<file path="src/rtl/bank_readout_sequencer_if.sv">
// -----------------------------------------------------------------------------
// bank_readout_sequencer_if : read-mux and output-stream bundle of the sequencer
// Rev 1.0 - initial release
// -----------------------------------------------------------------------------
`default_nettype none

interface bank_readout_sequencer_if #(
   parameter int DATA_WIDTH = 8,
   parameter int NUM_BANKS  = 4
);
   localparam int SELW = $clog2(NUM_BANKS);

   logic                  start;
   logic                  busy;
   logic                  done;
   logic [SELW-1:0]       rd_sel;
   logic [DATA_WIDTH-1:0] rd_data;
   logic [DATA_WIDTH-1:0] out_data;
   logic [SELW-1:0]       out_bank;
   logic                  out_valid;
   logic                  out_ready;

   // master: the sequencer; slave: the byte store plus downstream consumer
   modport master (
      input  start, rd_data, out_ready,
      output busy, done, rd_sel, out_data, out_bank, out_valid
   );

   modport slave (
      output start, rd_data, out_ready,
      input  busy, done, rd_sel, out_data, out_bank, out_valid
   );
endinterface

`default_nettype wire

</file>
<file path="src/rtl/bank_readout_sequencer.sv">
// -----------------------------------------------------------------------------
// bank_readout_sequencer : sweeps bank select, captures each byte, streams it out.
// Optional READOUT_CHECKSUM_EN appends an XOR checksum word to every sweep.
// Rev 1.0 - initial release
// -----------------------------------------------------------------------------
`default_nettype none

module bank_readout_sequencer #(
   parameter int DATA_WIDTH    = 8,
   parameter int NUM_BANKS     = 4,
   parameter int SETTLE_CYCLES = 2
) (
   input  logic                     clk,
   input  logic                     reset,
   bank_readout_sequencer_if.master bus
);
   localparam int SELW = $clog2(NUM_BANKS);
   localparam int CNTW = (SETTLE_CYCLES > 1) ? $clog2(SETTLE_CYCLES) : 1;

   localparam logic [1:0] ST_IDLE    = 2'd0;
   localparam logic [1:0] ST_SETTLE  = 2'd1;
   localparam logic [1:0] ST_CAPTURE = 2'd2;
   localparam logic [1:0] ST_PRESENT = 2'd3;

   localparam logic [SELW-1:0] LAST_BANK = SELW'(NUM_BANKS - 1);
   localparam logic [CNTW-1:0] CNT_LAST  = CNTW'(SETTLE_CYCLES - 1);

   logic [1:0]            state_q,     state_d;
   logic [CNTW-1:0]       cnt_q,       cnt_d;
   logic [SELW-1:0]       rd_sel_q,    rd_sel_d;
   logic [DATA_WIDTH-1:0] out_data_q,  out_data_d;
   logic [SELW-1:0]       out_bank_q,  out_bank_d;
   logic                  out_valid_q, out_valid_d;
   logic                  done_q,      done_d;
   logic                  accept;

`ifdef READOUT_CHECKSUM_EN
   logic [DATA_WIDTH-1:0] xor_q,       xor_d;
   logic                  csum_q,      csum_d;
`endif

   assign accept = out_valid_q && bus.out_ready;

   always_comb begin
      state_d     = state_q;
      cnt_d       = cnt_q;
      rd_sel_d    = rd_sel_q;
      out_data_d  = out_data_q;
      out_bank_d  = out_bank_q;
      out_valid_d = out_valid_q;
      done_d      = 1'b0;
`ifdef READOUT_CHECKSUM_EN
      xor_d       = xor_q;
      csum_d      = csum_q;
`endif
      case (state_q)
         ST_IDLE: begin
            if (bus.start) begin
               state_d  = ST_SETTLE;
               rd_sel_d = '0;
               cnt_d    = '0;
`ifdef READOUT_CHECKSUM_EN
               xor_d    = '0;
               csum_d   = 1'b0;
`endif
            end
         end
         ST_SETTLE: begin
            cnt_d = cnt_q + 1'b1;
            if (cnt_q == CNT_LAST) begin
               state_d = ST_CAPTURE;
            end
         end
         ST_CAPTURE: begin
            out_data_d  = bus.rd_data;
            out_bank_d  = rd_sel_q;
            out_valid_d = 1'b1;
            state_d     = ST_PRESENT;
`ifdef READOUT_CHECKSUM_EN
            xor_d       = xor_q ^ bus.rd_data;
`endif
         end
         ST_PRESENT: begin
            if (accept) begin
               out_valid_d = 1'b0;
`ifdef READOUT_CHECKSUM_EN
               // The checksum word is presented straight after the last bank is
               // accepted, without another settle pass.
               if (csum_q) begin
                  state_d  = ST_IDLE;
                  done_d   = 1'b1;
                  rd_sel_d = '0;
                  csum_d   = 1'b0;
               end else if (rd_sel_q == LAST_BANK) begin
                  out_data_d  = xor_q;
                  out_bank_d  = '0;
                  out_valid_d = 1'b1;
                  csum_d      = 1'b1;
               end else begin
                  state_d  = ST_SETTLE;
                  rd_sel_d = rd_sel_q + 1'b1;
                  cnt_d    = '0;
               end
`else
               if (rd_sel_q == LAST_BANK) begin
                  state_d  = ST_IDLE;
                  done_d   = 1'b1;
                  rd_sel_d = '0;
               end else begin
                  state_d  = ST_SETTLE;
                  rd_sel_d = rd_sel_q + 1'b1;
                  cnt_d    = '0;
               end
`endif
            end
         end
         default: begin
            state_d = ST_IDLE;
         end
      endcase
   end

   always_ff @(posedge clk) begin
      if (reset) begin
         state_q     <= ST_IDLE;
         cnt_q       <= '0;
         rd_sel_q    <= '0;
         out_data_q  <= '0;
         out_bank_q  <= '0;
         out_valid_q <= 1'b0;
         done_q      <= 1'b0;
`ifdef READOUT_CHECKSUM_EN
         xor_q       <= '0;
         csum_q      <= 1'b0;
`endif
      end else begin
         state_q     <= state_d;
         cnt_q       <= cnt_d;
         rd_sel_q    <= rd_sel_d;
         out_data_q  <= out_data_d;
         out_bank_q  <= out_bank_d;
         out_valid_q <= out_valid_d;
         done_q      <= done_d;
`ifdef READOUT_CHECKSUM_EN
         xor_q       <= xor_d;
         csum_q      <= csum_d;
`endif
      end
   end

   assign bus.rd_sel    = rd_sel_q;
   assign bus.out_data  = out_data_q;
   assign bus.out_bank  = out_bank_q;
   assign bus.out_valid = out_valid_q;
   assign bus.done      = done_q;
   assign bus.busy      = (state_q != ST_IDLE);

endmodule

`default_nettype wire

</file>
<file path="src/flat_wrapper.sv">
// flat-port wrapper written by rule: the top's interface ports become plain ports
module bank_readout_sequencer_flat 
#(
   parameter int DATA_WIDTH    = 8,
   parameter int NUM_BANKS     = 4,
   parameter int SETTLE_CYCLES = 2
)
  (clk, reset, bus_start, bus_rd_data, bus_out_ready, bus_busy, bus_done, bus_rd_sel, bus_out_data, bus_out_bank, bus_out_valid);
  bank_readout_sequencer_if #(.DATA_WIDTH(DATA_WIDTH), .NUM_BANKS(NUM_BANKS)) bus_i ();
  input  logic clk;
  input  logic reset;
  input wire logic [$bits(bus_i.start)-1:0] bus_start;
  input wire logic [$bits(bus_i.rd_data)-1:0] bus_rd_data;
  input wire logic [$bits(bus_i.out_ready)-1:0] bus_out_ready;
  output wire logic [$bits(bus_i.busy)-1:0] bus_busy;
  output wire logic [$bits(bus_i.done)-1:0] bus_done;
  output wire logic [$bits(bus_i.rd_sel)-1:0] bus_rd_sel;
  output wire logic [$bits(bus_i.out_data)-1:0] bus_out_data;
  output wire logic [$bits(bus_i.out_bank)-1:0] bus_out_bank;
  output wire logic [$bits(bus_i.out_valid)-1:0] bus_out_valid;
  assign bus_i.start = bus_start;
  assign bus_i.rd_data = bus_rd_data;
  assign bus_i.out_ready = bus_out_ready;
  assign bus_busy = bus_i.busy;
  assign bus_done = bus_i.done;
  assign bus_rd_sel = bus_i.rd_sel;
  assign bus_out_data = bus_i.out_data;
  assign bus_out_bank = bus_i.out_bank;
  assign bus_out_valid = bus_i.out_valid;
  bank_readout_sequencer #(.DATA_WIDTH(DATA_WIDTH), .NUM_BANKS(NUM_BANKS), .SETTLE_CYCLES(SETTLE_CYCLES)) u_core (.clk(clk), .reset(reset), .bus(bus_i));
endmodule
</file>
<file path="config.mk">
export PLATFORM = ihp-sg13g2
export DESIGN_NAME = bank_readout_sequencer_flat
export DESIGN_NICKNAME = d
export VERILOG_FILES = /design/src/rtl/bank_readout_sequencer_if.sv /design/src/rtl/bank_readout_sequencer.sv /design/src/flat_wrapper.sv
export SDC_FILE = /design/constraint.sdc
export NUM_CORES = 1
export LEC_CHECK = 0
export BUFFER_PORTS_ARGS = -buffer_cell sg13g2_buf_4
export CAP_MARGIN = 20
export CORE_AREA = 18 18 81 84
export CTS_CLUSTER_SIZE = 4
export DETAILED_ROUTE_END_ITERATION = 7
export DIE_AREA = 0 0 99 102
export REMOVE_ABC_BUFFERS = 1
export SETUP_SLACK_MARGIN = 0.5
export SLEW_MARGIN = 15
export SYNTH_ARGS = -nofsm -noshare
export SYNTH_HDL_FRONTEND = slang
export SYNTH_SLANG_ARGS = --single-unit
export TNS_END_PERCENT = 50
</file>
<file path="constraint.sdc">
create_clock -name clk -period 1.5 [get_ports clk]
set_input_delay 0.225 -clock clk [delete_from_list [all_inputs] [get_ports clk]]
set_output_delay 0.225 -clock clk [all_outputs]
set_load 0.005 [all_outputs]
</file>
==> flow_summary.ini, run 1 <==
[outcome]
outcome = complete, no violations

[power]
switching_share_pct = 16.28
power_frac_seq_pct = 71.8
p_int_uw = 734.8
combPwrFrac_pct = 8.0
power_density_mw_per_mm2 = 434.7
ir_drop_uv = 3933
clkPwrFrac_pct = 20.1
p_switching_uw = 143.0
leakage_nw = 130.8

[yosys]
syn_inst = 90
synth.avg_cell_area_um2 = 16.55
yosysUniqueCellTypes = 21
syn_area_mm2 = 0.001490
ys_seq_area_share_pct = 55.91
synth_warnings = 1
ys_ff_latch = 17

[timing]
setup_tns_ns = 0
setup_viol_count_final = 0
finClkSkew_ns = 0.004988
worstMarginPinSlew_ns = 0.1581
max_freq_mhz = 1101
fin_crit_sh_pct = 60.54
slew_headroom_pct = 93.69
drv_fanout = 0
period_minus_slack_ns = 0.9081
hold_viol_final = 0
rsz0062_at_grt = false
final_max_slew_viol_count = 0

[worst_setup_path]
critical_path_class = flop to output port
start_kind = flop
crit_path_max_incr_delay_ns = 0.21
arrival_ns = 0.68
cp_slowest_cell = dfrbpq_2
r2r-start = u_core.state_q[0]
crit_start = u_core.state_q[0]
path_cells = buf_2 > nor2_2 > inv_1 > buf_4
worstSetupEndpointType = output port
critical_path_required_ns = 1.27
cp_max_fo = 6

[clocking]
clkTransAtPathRegs_ns = 0.05
numCtsBuffers = 5
cts_htree_levels = 2
clock_latency_ns = 0.19
cts_buffer_depth = 2
clock_sinks = 17
cts_tree = done
root_buffer = buf_2
cts_hold_buf = 0

[drt]
first_pass_iters = 4
wl_metal2_um = 1434
vias = 714
wl_metal4_um = 81
drc_errors = 0
wl_um = 2770
route.metal3.wl_um = 1254
drt_iter0_drc = 29
top_layer_used = Metal4
via_per_inst = 5.064
wire_per_inst_um = 19.65
postRouteAntennaNets = 0

[final_layout]
final_common_cell = buf_4
syn2layout_area_growth_pct = 35.57
drive_gt1_share_pct = 26.24
fin_nets = 152
final_area_mm2 = 0.002019
final_cell_mix = buf_4, nand2_1, tiehi
diodes = 0

[worst_hold_path]
worstHoldStart = reset
hold_class = input port to flop

[die]
core_mm2 = 0.004010
die_x_um = 99
dieArea_mm2 = 0.01010
row_count = 17
die_h_um = 102
start_util_pct = 37.15
tap_cells = 0
pin_count = 27

[grt]
grt_pass1_vias = 706
grt.overflow.total = 0
grt_max_degree = 9
grt_pass1_wl_um = 4449
gr-usage-all-layers_pct = 4.234
antenna_found_initial = 0

[placement]
portBuffers = 26
dp_hpwl_um = 2238
dpl_cell_area_mm2 = 0.001941
gp_congestion = 0.4779

[run]
maxCapViolations = 0
## sequential cells by signal (all words and copies together) (netlist names)
signal and count:
u_core.state_q 2, u_core.bus.rd_sel 2, u_core.bus.out_bank 2, u_core.cnt_q 1, u_core.bus.out_valid 1, u_core.bus.out_data 8
u_core.bus.done 1
## through the flow
stage	util, %	instances	power, mW	worst slack [ns]	hold WS (ns)
final	50.36	141	0.8779	0.5919	0.1709
after global routing	50.36	141	0.9156	0.5009	0.1458
after CTS	50.00	140	0.8824	0.5073	0.1608
after detailed placement	48.42	132	0.7078	0.6361	0.2925
after global placement	48.42	132	0.7057	0.6510	0.2867
after floorplan	-	100	0.6667	0.7817	0.2777
## final cells by class
cell class | instances | area, um^2
clock inverter | 3 | 16.33
tie | 17 | 123.4
fill | 253 | 1990
sequential | 17 | 834.6
inverter | 2 | 10.89
clock buffer | 5 | 45.36
timing repair buffer | 33 | 431.8
multi-input combinational | 64 | 557.0
## power groups by stage
stage | clock [mW] | combinational [mW] | sequential, mW
floorplan | 0 | 0.0253 | 0.641
global placement | 0 | 0.0655 | 0.640
detailed placement | 0 | 0.0672 | 0.641
CTS | 0.184 | 0.0679 | 0.630
global route | 0.207 | 0.0791 | 0.630
finish | 0.177 | 0.0704 | 0.631
## routing by layer
metal / vias to the layer above / track usage [%]
Metal1: 394 / -
Metal2: 300 / 10.86
Metal3: 20 / 6.503
Metal4: 0 / 0
Metal5: - / 0
## worst max-delay path, delay by kind of cell (launching register included)
family	cells	cell delay (ns)
AND/OR/NAND/NOR	1	0.07
flip-flops	1	0.21
buffers and inverters	3	0.22
## cell usage after synthesis
library cell | number | area [um^2]
buf_8 | 2 | 47.17
nor2_1 | 6 | 43.55
tiehi | 1 | 7.258
nand4_1 | 1 | 10.89
nor4_1 | 1 | 10.89
dfrbpq_1 | 17 | 832.8
nand2_1 | 23 | 166.9
buf_4 | 1 | 14.52
nand2b_1 | 5 | 45.36
a221oi_1 | 2 | 29.03
o21ai_1 | 1 | 9.072
a22oi_1 | 2 | 21.70
buf_1 | 2 | 14.52
buf_2 | 1 | 9.072
a21oi_1 | 14 | 127.0
nor2b_2 | 1 | 12.70
nand3_1 | 1 | 9.072
nor2b_1 | 2 | 18.14
and2_1 | 4 | 36.29
and3_2 | 1 | 12.70
inv_1 | 2 | 10.89
## path summary, 6_finish.rpt
check | cells after the start | to | slack [ns]
max | 4 | bus_busy | 0.59
min | 2 | u_core.bus.out_bank[0] | 0.17
max reg2reg | 5 | u_core.bus.out_data[4] | 0.63
min reg2reg | 2 | u_core.bus.out_bank[0] | 0.30
## what timing repair did
action	CTS	global route
endpoints found under the setup margin	1	1
resized for setup	1	3
setup buffers	0	1
## logic make-up (layout without fill, tap and decap cells)
kind of cell    after synthesis  after routing  share of synthesized area (%)
simple gates                 45             45                          24.61
compound gates               19             19                          12.54
other cells                   1             17                         0.4872
flops                        17             17                          55.91
buf+inv                       8             43                          6.456
No activity file was read; power rests on OpenSTA's default activity.
==> run 2: changes to the inputs <==
- clock period: 1.5 -> 0.8 ns (I/O delays scaled with it)
==> run 2 against run 1 <==
Core utilization rose by 8.3 points. Sequential power rose by 89%. Global-route usage rose by 0.43 points. Die area did not move. Largest cell class unchanged.
==> flow_summary.ini, run 2 (synthesis gave the netlist of run 1 again) <==
[outcome]
outcome = complete, no violations

[worst_hold_path]
hold_class = input port to flop
worstHoldStart = reset
hold_path_depth = 2

[final_layout]
syn2layout_area_growth_pct = 57.98
diodes = 0
drive_gt1_share_pct = 46.05
final_cell_mix = tiehi, buf_4, buf_8
largest_reg_flops = 8
finalNonFillerCells = 152
fin_nets = 163
final_common_cell = tiehi
fin_util_pct = 58.69

[timing]
finClkSkew_ns = 0.005616
setup_viol_count_final = 0
worstMarginPinSlew_ns = 0.1798
max_freq_mhz = 1291
setup_tns_ns = 0
fin_crit_sh_pct = 96.81
hold_viol_final = 0
final_max_slew_viol_count = 0
slew_headroom_pct = 92.83
period_minus_slack_ns = 0.7745
drv_fanout = 0
rsz0062_at_grt = true
layout_setup_ws_ns = 0.02548

[worst_setup_path]
critical_path_class = flop to flop
crit_start = u_core.state_q[0]
rr_worst_depth = 5
critical_path_required_ns = 0.87
arrival_ns = 0.84
start_kind = flop
r2r_setup_slack_ns = 0.03
cp_max_fo = 8
worstSetupEndpointType = flop
r2r-start = u_core.state_q[0]

[die]
pin_count = 27
row_count = 17
start_util_pct = 37.15
core_mm2 = 0.004010
tap_cells = 0
die_h_um = 102
die_x_um = 99
dieArea_mm2 = 0.01010

[placement]
place_ws_ns = -0.06722
gp_congestion = 0.4761
dp_hpwl_um = 2328
portBuffers = 26
placed_cells = 135

[drt]
drc_errors = 0
vias = 762
via_per_inst = 5.013
drt_iter0_drc = 58
wire_per_inst_um = 20.39
first_pass_iters = 4
postRouteAntennaNets = 0
wl_um = 3099

[power]
switching_share_pct = 16.84
ir_drop_uv = 6493
p_total_mw = 1.704
power_frac_seq_pct = 70.1
p_int_mw = 1.417
p_switching_uw = 286.9
combPwrFrac_pct = 10.3
power_density_mw_per_mm2 = 723.9
clkPwrFrac_pct = 19.6
leakage_nw = 124.2

[run]
maxCapViolations = 0

[grt]
grt_pass1_wl_um = 4989
grt_max_degree = 9
grt.overflow.total = 0
antenna_found_initial = 0
grt_pass1_vias = 762
gr-usage-all-layers_pct = 4.662

[clocking]
cts_tree = done
root_buffer = buf_2
cts_buffer_depth = 2
cts_htree_levels = 2
clock_latency_ns = 0.19
clock_sinks = 17
clkTransAtPathRegs_ns = 0.06
numCtsBuffers = 5
cts_hold_buf = 0
-- run 2: cell count changes in the layout (fill, tap and decap cells not counted), sizes merged --
cell / previous run / this run
buf: 38 / 49
-- run 2: through the flow --
step	cell area, um^2	hold WS (ns)
after global routing	2353	0.05103
final	2353	0.07561
after global placement	1981	0.2745
after floorplan	1520	0.1727
after CTS	2203	0.06858
after detailed placement	1981	0.2796
-- run 2: path summary, 6_finish.rpt --
kind / end
max: u_core.bus.out_data[2]
min reg2reg: u_core.bus.out_data[6]
min: u_core.bus.out_bank[0]
max reg2reg: u_core.bus.out_data[2]
-- run 2: per-layer routing --
metal | vias up | part of all wire (%) | routed length, um | track usage, %
Metal4 | 0 | 4.1 | 127 | 0
Metal3 | 16 | 41 | 1271 | 7.023
Metal1 | 417 | - | - | -
Metal5 | - | 0 | 0 | 0
Metal2 | 329 | 55 | 1700 | 12.13
-- run 2: area by class of cell --
cell class	count	area, um^2
tie cells	17	123.4
multi-input cells	64	620.5
clock buffers	5	45.36
fillers	213	1657
clock inverters	3	16.33
inverters	2	10.89
flip-flops and latches	17	858.2
repair buffers	44	678.6
-- run 2: worst max-delay path: stages (launching register included) --
cell and delay (ns):
dfrbpq_2 0.24, buf_2 0.10, nor2b_2 0.09, buf_8 0.11, nand2_2 0.05, a21oi_2 0.06
-- run 2: what timing repair did --
action                     4_1_cts  5_1_grt
setup endpoints to repair       32       32
pin swaps                       11       10
resized for setup               18       30
gates cloned                     0        0
setup buffers                    8        1
-- run 2: power by group through the flow --
| stage | Sequential, mW | Combinational (mW) | Clock, mW |
|---|---|---|---|
| after detailed placement | 1.20 | 0.129 | 0 |
| after global placement | 1.20 | 0.126 | 0 |
| after global routing | 1.19 | 0.193 | 0.391 |
| final | 1.19 | 0.175 | 0.335 |
| after CTS | 1.19 | 0.161 | 0.351 |
| after floorplan | 1.20 | 0.0474 | 0 |
==> run 3: changes to the inputs <==
==> constraint.sdc (replaced) <==
create_clock -name clk -period 0.8 [get_ports clk]
set_input_delay 0.12 -clock clk [delete_from_list [all_inputs] [get_ports clk]]
set_output_delay 0.12 -clock clk [all_outputs]
set_load 0.1 [all_outputs]
==> run 3 against run 2 <==
Worst setup slack better by 0.011 ns. Cell area up 7.3%. Die area unchanged. Core utilization increased by 4.3 points. Via count down 1.7%. Final cell count grew 2.0%. Combinational power grew 39%. Power grew 3.5%. Sequential power about the same. Critical path depth decreased by 2. Non-clock buffer count increased by 3. Critical endpoint is now bus_busy. Highest routed layer unchanged.
==> flow_summary.ini, run 3 (synthesis gave the netlist of run 1 again) <==
[placement]
place_ws_ns = -0.01121
dpl_cell_area_mm2 = 0.001981
portBuffers = 26
dp_hpwl_um = 2232
placed_cells = 135
gp_congestion = 0.4778

[timing]
rsz0062_at_grt = true
drv_fanout = 0
slew_headroom_pct = 94.19
worstMarginPinSlew_ns = 0.1456
setup_tns_ns = 0
layout_setup_ws_ns = 0.03618
period_minus_slack_ns = 0.7638
finClkSkew_ns = 0.004433
setup_viol_count_final = 0
fin_crit_sh_pct = 95.48
hold_viol_final = 0
max_freq_mhz = 1309
final_max_slew_viol_count = 0

[power]
power_density_mw_per_mm2 = 698.2
ir_drop_uv = 4608
leakage_nw = 120.9

[worst_hold_path]
hold_class = input port to flop
worstHoldStart = reset
hold_path_depth = 2
whs_endpoint = u_core.bus.out_data[6]

[clocking]
cts_tree = done
cts_buffer_depth = 2
clock_latency_ns = 0.19
root_buffer = buf_2
clkTransAtPathRegs_ns = 0.06
cts_htree_levels = 2
numCtsBuffers = 5
clock_sinks = 17

[drt]
wl_um = 3040
drt_iter0_drc = 27
route.metal3.wl_um = 1317
wl_metal2_um = 1680
wire_per_inst_um = 19.61
drc_errors = 0
wl_metal4_um = 42
via_per_inst = 4.832
first_pass_iters = 4
vias = 749
postRouteAntennaNets = 0

[run]
maxCapViolations = 0

[worst_setup_path]
arrival_ns = 0.64
r2r-start = u_core.state_q[0]
cp_max_fo = 6
critical_path_required_ns = 0.68
start_kind = flop
rr_worst_depth = 5
critical_path_class = flop to output port
r2r_setup_slack_ns = 0.04
rr_endpoint = u_core.cnt_q
crit_start = u_core.state_q[0]
worstSetupEndpointType = output port

[grt]
grt_pass1_wl_um = 4672
grt_max_degree = 9
grt.overflow.total = 0
grt_pass1_vias = 721
gr-usage-all-layers_pct = 4.453
antenna_found_initial = 0

[die]
core_mm2 = 0.004010
pin_count = 27
start_util_pct = 37.15
dieArea_mm2 = 0.01010
die_x_um = 99
row_count = 17
tap_cells = 0
die_h_um = 102

[final_layout]
drive_gt1_share_pct = 38.06
final_cell_mix = nand2_1, tiehi, a21oi_1, buf_4, buf_2
final_area_mm2 = 0.002526
seqCellArea_um2 = 852.8
fill_cells = 197
fin_nets = 166
final_common_cell = nand2_1
largest_reg_flops = 8
syn2layout_area_growth_pct = 69.55
diodes = 0
multiInputGateArea_um2 = 562.5
finalNonFillerCells = 155

[outcome]
outcome = complete, no violations
-- run 3: cell count changes in the layout (fill, tap and decap cells not counted), moves of 4 or more --
| cell | before | now |
|---|---|---|
| a21oi_1 | 9 | 14 |
| a21oi_2 | 5 | 0 |
| buf_16 | 0 | 9 |
| buf_2 | 8 | 12 |
| buf_8 | 15 | 7 |
| nand2_1 | 14 | 23 |
| nand2_2 | 9 | 0 |
-- run 3: how the worst max path moves through the flow --
| stage | slack [ns] | end |
|---|---|---|
| after floorplan | -0.26 | u_core.state_q[0] |
| after global placement | 0.0006 | u_core.cnt_q |
| after detailed placement | -0.01 | u_core.cnt_q |
| after CTS | 0.04 | bus_busy |
| after global routing | -0.03 | u_core.state_q[0] |
| final | 0.04 | bus_busy |
-- run 3: routing by layer --
metal,part of all wire (%),track usage [%],vias up
Metal4,1.4,0,0
Metal3,43,6.652,8
Metal1,-,-,422
Metal5,0,0,-
Metal2,55,11.66,319
-- run 3: what timing repair did --
item / 4_1_cts / 5_1_grt
endpoints found under the setup margin: 32 / 32
resized for setup: 16 / 30
pin swaps: 3 / 6
hold buffers: 0 / 0
setup buffers: 9 / 3
-- run 3: power by group --
group	internal [mW]	total (mW)	switching (mW)
Clock	0.135	0.327	0.192
Sequential	1.18	1.19	0.0154
Combinational	0.123	0.244	0.122
-- run 3: critical path, cell delays in order (launching register included) --
cell,delay [ns]
dfrbpq_2,0.22
nor2_2,0.09
inv_2,0.04
buf_8,0.10
-- run 3: cell type report --
class / instances / area share [%]
Multi-Input combinational cell: 64 / 22.27
Sequential cell: 17 / 33.76
Clock inverter: 3 / 0.6466
Inverter: 2 / 0.5029
Tie cell: 17 / 4.885
Timing Repair Buffer: 47 / 36.14
Clock buffer: 5 / 1.796
-- run 3: per-stage QoR --
stage               util (%)  power, mW  hold WS (ns)
global placement       49.41      1.385        0.2751
detailed placement     49.41      1.385        0.2783
finish                 62.99      1.763       0.07487
CTS                    55.57      1.741       0.06868
global route           62.99      1.833       0.05273
floorplan                  -      1.305        0.1727
